### config.mk
export PLATFORM = asap7
export DESIGN_NAME = bitcell_array_ctrl
export DESIGN_NICKNAME = d
export VERILOG_FILES = /design/src/rtl/bitcell_array_ctrl.sv
export SDC_FILE = /design/constraint.sdc
export NUM_CORES = 1
export LEC_CHECK = 0
export ABC_AREA = 1
export BUFFER_PORTS_ARGS = -buffer_cell BUFx4_ASAP7_75t_R
export CAP_MARGIN = 20
export CELL_PAD_IN_SITES_DETAIL_PLACEMENT = 1
export CELL_PAD_IN_SITES_GLOBAL_PLACEMENT = 2
export CORE_MARGIN = 3
export CORE_UTILIZATION = 35
export CORNER = TC
export CTS_CLUSTER_DIAMETER = 50
export DETAILED_ROUTE_END_ITERATION = 6
export PLACE_DENSITY = 0.94
export SLEW_MARGIN = 20
export SYNTH_ARGS = -nofsm -noshare
export SYNTH_HDL_FRONTEND = slang
export SYNTH_SLANG_ARGS = --single-unit
### constraint.sdc
# times in ps, capacitances in fF
create_clock -name clk -period 450 [get_ports clk]
set_input_delay 45 -clock clk [delete_from_list [all_inputs] [get_ports clk]]
set_output_delay 45 -clock clk [all_outputs]
set_load 1 [all_outputs]
### src/rtl/bitcell_array_ctrl.sv
// Access sequencer for the 8x8 bitcell array: turns a req/ack transaction into
// row select, write strobe and column data waveforms, and captures read data.
module bitcell_array_ctrl #(
    parameter int ADDR_W = 3,
    parameter int DATA_W = 8,
    parameter int WR_CYC = 2,
    parameter int RD_CYC = 1
) (
    input  logic                 clk,
    input  logic                 rst,
    input  logic                 req,
    input  logic                 we,
    input  logic [ADDR_W-1:0]    addr,
    input  logic [DATA_W-1:0]    wdata,
    output logic [DATA_W-1:0]    rdata,
    output logic                 ack,
    output logic                 busy,
    output logic [2**ADDR_W-1:0] row_sel,
    output logic                 rw,
    output logic [DATA_W-1:0]    col_in,
    input  logic [DATA_W-1:0]    col_out
);

    localparam int ROWS  = 2**ADDR_W;
    localparam int CMAX  = (WR_CYC > RD_CYC) ? WR_CYC : RD_CYC;
    localparam int CNT_W = (CMAX < 2) ? 1 : $clog2(CMAX);

    localparam logic [2:0] S_IDLE  = 3'd0;
    localparam logic [2:0] S_SETUP = 3'd1;
    localparam logic [2:0] S_WRITE = 3'd2;
    localparam logic [2:0] S_HOLD  = 3'd3;
    localparam logic [2:0] S_READ  = 3'd4;
    localparam logic [2:0] S_DONE  = 3'd5;

    logic [2:0]        state_reg,   state_next;
    logic [CNT_W-1:0]  cnt_reg,     cnt_next;
    logic              we_reg,      we_next;
    logic [ROWS-1:0]   row_sel_reg, row_sel_next;
    logic              rw_reg,      rw_next;
    logic [DATA_W-1:0] col_in_reg,  col_in_next;
    logic [DATA_W-1:0] rdata_reg,   rdata_next;
    logic              ack_reg,     ack_next;
    logic              busy_reg,    busy_next;
    logic [ROWS-1:0]   addr_onehot;

    generate
        for (genvar gi = 0; gi < ROWS; gi++) begin : g_dec
            assign addr_onehot[gi] = (addr == ADDR_W'(gi));
        end
    endgenerate

    always_comb begin
        state_next   = state_reg;
        cnt_next     = cnt_reg;
        we_next      = we_reg;
        row_sel_next = row_sel_reg;
        rw_next      = rw_reg;
        col_in_next  = col_in_reg;
        rdata_next   = rdata_reg;
        ack_next     = 1'b0;
        case (state_reg)
            S_IDLE: begin
                if (req) begin
                    state_next   = S_SETUP;
                    we_next      = we;
                    row_sel_next = addr_onehot;
                    col_in_next  = we ? wdata : '0;
                    rw_next      = 1'b0;
                    cnt_next     = we ? CNT_W'(WR_CYC - 1) : CNT_W'(RD_CYC - 1);
                end
            end
            S_SETUP: begin
                // rw rises one cycle after row_sel so the select is settled first
                state_next = we_reg ? S_WRITE : S_READ;
                rw_next    = we_reg;
            end
            S_WRITE: begin
                if (cnt_reg == '0) begin
                    state_next = S_HOLD;
                    rw_next    = 1'b0;
                end else begin
                    cnt_next = cnt_reg - 1'b1;
                end
            end
            S_HOLD: begin
                state_next   = S_DONE;
                ack_next     = 1'b1;
                row_sel_next = '0;
                col_in_next  = '0;
            end
            S_READ: begin
                if (cnt_reg == '0) begin
                    state_next   = S_DONE;
                    rdata_next   = col_out;
                    ack_next     = 1'b1;
                    row_sel_next = '0;
                    col_in_next  = '0;
                end else begin
                    cnt_next = cnt_reg - 1'b1;
                end
            end
            S_DONE: begin
                state_next = S_IDLE;
            end
            default: begin
                state_next   = S_IDLE;
                row_sel_next = '0;
                rw_next      = 1'b0;
                col_in_next  = '0;
            end
        endcase
        busy_next = (state_next != S_IDLE);
    end

    always_ff @(posedge clk) begin
        if (rst) begin
            state_reg   <= S_IDLE;
            cnt_reg     <= '0;
            we_reg      <= 1'b0;
            row_sel_reg <= '0;
            rw_reg      <= 1'b0;
            col_in_reg  <= '0;
            rdata_reg   <= '0;
            ack_reg     <= 1'b0;
            busy_reg    <= 1'b0;
        end else begin
            state_reg   <= state_next;
            cnt_reg     <= cnt_next;
            we_reg      <= we_next;
            row_sel_reg <= row_sel_next;
            rw_reg      <= rw_next;
            col_in_reg  <= col_in_next;
            rdata_reg   <= rdata_next;
            ack_reg     <= ack_next;
            busy_reg    <= busy_next;
        end
    end

    assign row_sel = row_sel_reg;
    assign rw      = rw_reg;
    assign col_in  = col_in_reg;
    assign rdata   = rdata_reg;
    assign ack     = ack_reg;
    assign busy    = busy_reg;

endmodule

==> key figures <==
Yosys
  • Adder-cell area share of the yosys netlist: 0%
  • Combinational family with the most area after synthesis: simple AND/OR/NAND/NOR gates
  • Area share of and/or/nand/nor cells after synthesis: 28.0%
  • Post-synthesis sequential area ratio: 33.2%
  • Largest cells by area after synthesis: DFFHQNx1_ASAP7_75t_R, AOI21x1_ASAP7_75t_R, OAI21x1_ASAP7_75t_R
  • Xor and xnor fraction of the mapped netlist area: 0%
  • Synthesis Warnings: 1
  • Syn Nets: 239
  • Yosys top cell by area: DFFHQNx1_ASAP7_75t_R
  • Per-instance average area after synthesis: 0.130 sq um
  • Share of Yosys cell area claimed by the top area cell type: 33.2%
  • Flop and latch count out of synthesis: 32
  • Synthesized instance count: 216
  • Cell Area, Synth: approximately 28 sq um
  • Synthesized-area fraction occupied by ao, oa, aoi and oai cells: approximately a quarter
  • Number of library cell types mapped by synthesis: 22

Floorplan
  • Full die area: 224 sq um
  • Num ports: 50
  • Standard cell core area: 77.0 sq um
  • Width of the die: 15.0 um
  • Initial core utilization: 36.6%
  • Die span in y: approximately 15 um
  • FP Rows: 32

Routing
  • Vias/cell: 5.61
  • Routed via count: roughly 1800
  • Detailed Routing Iterations Pass 1: 2
  • Initial detailed-routing violation count: 16
  • Antenna-violating nets left: 0
  • DRT Wirelength: 596 um
  • Post-DR wirelength/cell: 1.84 um
  • Remaining routing DRC violations: 0

Cells and area
  • # nets final: 282
  • Area overhead of the layout relative to synthesis: 23.5%
  • Count of fill cells added during filler insertion: 504
  • Antenna cells: 0
  • Fraction of final layout cells sized beyond drive strength 1: 26.9%
  • Footprint of the multi-input gates: 15.3 sq um
  • Sequential cell area: between 9 and 10 sq um

Timing
  • Max-slew headroom: slightly below 60%
  • Unrepaired setup endpoints after global routing: no
  • Share of the cycle needed by the critical path after routing: 75.1%
  • Count of final hold-check violations: 0
  • Count of endpoints failing setup in the final report: 0
  • Count of final max-slew check failures: 0
  • TNS Setup: 0 ps
  • Final critical path time including I/O delays and setup: 338 ps
  • Pin slew with the least headroom to its limit: around 130 ps
  • Max frequency: 2.96 GHz
  • Clock skew: 4.91 ps

Power
  • Maximum vdd drop: around 0.0013 V
  • Power density of the placed cells: 7100 nW/um^2
  • PnR Total Power: between 0.0002 and 0.00025 W
  • P_leak: 29.7 nW

Clocking
  • Hold-fix buffer count after cts: 0
  • Clock tree from TritonCTS: built
  • Clock-pin slew on the worst setup and hold paths: 33 ps
  • Clock latency on the worst-skew pair: 52 ps
  • Number of buffers added by the clock tree synthesis step: 5
  • Clk sink count: 32
  • Count of buffers added by post-CTS timing repair for setup: 0
  • CTS HTree Levels: 2
  • Clk Tree Root Cell: BUFx2_ASAP7_75t_R
  • Maximum clock insertion buffer count: 2
  • Cells resized by post-CTS repair: 0

Run status
  • Run status: completed

Setup path
  • Worst EP required: 496 ps
  • Biggest fanout along the worst timing path: 17
  • Nature of the critical path startpoint: flip-flop
  • Kind of end point of the critical path: flip-flop
  • Data arrival time of the critical path: 384 ps
  • Kind of critical path: reg -> reg

Placed design
  • I/O Buffers: 49
  • Post-detailed-placement half-perimeter wirelength: 488 um
  • Weighted congestion at the end of routability-driven global placement: roughly 0.51

Global route
  • Number of global-route vias before repair: roughly 1800
  • Pin count of the biggest net entering global routing: 25
  • Overall track demand over capacity in global routing: 3.31%
  • Wire length of the first global-routing pass: 938 um
  • Global route total overflow: 0

Min path
  • Tightest Hold Check Type: in -> reg

Job
  • Maximum Capacitance Violations: 0
placed cells by master (no fill, tap or decap):
cell / instances
BUFx4_ASAP7_75t_R: 49
INVx1_ASAP7_75t_R: 47
DFFHQNx1_ASAP7_75t_R: 32
AOI21x1_ASAP7_75t_R: 29
OAI21x1_ASAP7_75t_R: 27
NOR3x1_ASAP7_75t_R: 17
NAND3x1_ASAP7_75t_R: 16
NAND2x1_ASAP7_75t_R: 9
NOR2x1_ASAP7_75t_R: 6
BUFx2_ASAP7_75t_R: 6
NAND2x2_ASAP7_75t_R: 3
OA21x2_ASAP7_75t_R: 3
AO21x1_ASAP7_75t_R: 3
NOR2x2_ASAP7_75t_R: 2
INVx2_ASAP7_75t_R: 2
AND3x1_ASAP7_75t_R: 2
AND2x2_ASAP7_75t_R: 1
NAND3x2_ASAP7_75t_R: 1
AOI22x1_ASAP7_75t_R: 1
AOI211x1_ASAP7_75t_R: 1
BUFx4f_ASAP7_75t_R: 1
BUFx24_ASAP7_75t_R: 1
BUFx3_ASAP7_75t_R: 1
cell usage after synthesis:
| master | count |
|---|---|
| AND3x1_ASAP7_75t_R | 2 |
| BUFx4f_ASAP7_75t_R | 2 |
| AO21x1_ASAP7_75t_R | 3 |
| BUFx3_ASAP7_75t_R | 5 |
| BUFx2_ASAP7_75t_R | 5 |
| OA21x2_ASAP7_75t_R | 3 |
| NAND2x1_ASAP7_75t_R | 9 |
| AOI22x1_ASAP7_75t_R | 1 |
| INVx1_ASAP7_75t_R | 47 |
| AOI211x1_ASAP7_75t_R | 1 |
| OAI21x1_ASAP7_75t_R | 27 |
| NAND2x2_ASAP7_75t_R | 3 |
| NOR3x1_ASAP7_75t_R | 17 |
| NOR2x1_ASAP7_75t_R | 6 |
| AND2x2_ASAP7_75t_R | 1 |
| NAND3x2_ASAP7_75t_R | 1 |
| INVx2_ASAP7_75t_R | 2 |
| AOI21x1_ASAP7_75t_R | 29 |
| BUFx6f_ASAP7_75t_R | 2 |
| NOR2x2_ASAP7_75t_R | 2 |
| DFFHQNx1_ASAP7_75t_R | 32 |
| NAND3x1_ASAP7_75t_R | 16 |
power breakdown:
part	internal, W	switching, W
Clock	0.0000395	0.0000300
Combinational	0.0000282	0.0000479
Sequential	0.0000950	0.00000623
through the flow:
step           instances  util [%]  hold slack (ps)  instance area (sq um)  setup WS, ps
5_1_grt              324      45.2             12.8                   34.8          98.0
3_3_place_gp         316      43.9             52.6                   33.8           124
4_1_cts              324      45.2             14.5                   34.8           110
6_report             324      45.2             16.8                   34.8           112
2_1_floorplan        216         -             51.6                   28.1           205
3_5_place_dp         316      43.9             53.2                   33.8           119
worst paths after layout:
check / startpoint / end / slack (ps) / cells after the start
setup / recovery: state_reg[0]$_SDFF_PP0_ / col_in[0]$_SDFFE_PP0P_ / 112 / 6
hold reg to reg: rdata[2]$_SDFFE_PP0P_ / rdata[2]$_SDFFE_PP0P_ / 52 / 1
setup reg to reg: state_reg[0]$_SDFF_PP0_ / col_in[0]$_SDFFE_PP0P_ / 112 / 6
hold / removal: col_out[4] / rdata[4]$_SDFFE_PP0P_ / 17 / 3
logic make-up after synthesis:
family / after synthesis
AND/OR/NAND/NOR: 57
flip-flops: 32
AO/OA/AOI/OAI: 64
buffers and inverters: 63
final cells by class:
class                   instances  area share, %
clock buffers                   8           2.85
multi-input cells             121           44.0
inverters                      49           6.25
flip-flops and latches         32           26.8
well taps                      64           5.37
repair buffers                 50           14.6
critical path, cell delays in order (launching register included):
cell                  delay, ps
DFFHQNx1_ASAP7_75t_R         93
NAND2x2_ASAP7_75t_R          40
NOR2x2_ASAP7_75t_R           24
NAND2x2_ASAP7_75t_R          67
NAND2x2_ASAP7_75t_R          62
OAI21x1_ASAP7_75t_R          26
AOI21x1_ASAP7_75t_R          14
routing by layer:
| metal | routed length (um) | GRT usage, % | vias up |
|---|---|---|---|
| M5 | 40 | 1.85 | 0 |
| M4 | 75 | 2.20 | 26 |
| M6 | 0 | 0 | 0 |
| M1 | - | - | 771 |
| M2 | 233 | 6.64 | 947 |
| M7 | 0 | 0 | - |
| M3 | 247 | 5.68 | 75 |
(Power assumes the default switching activity.)
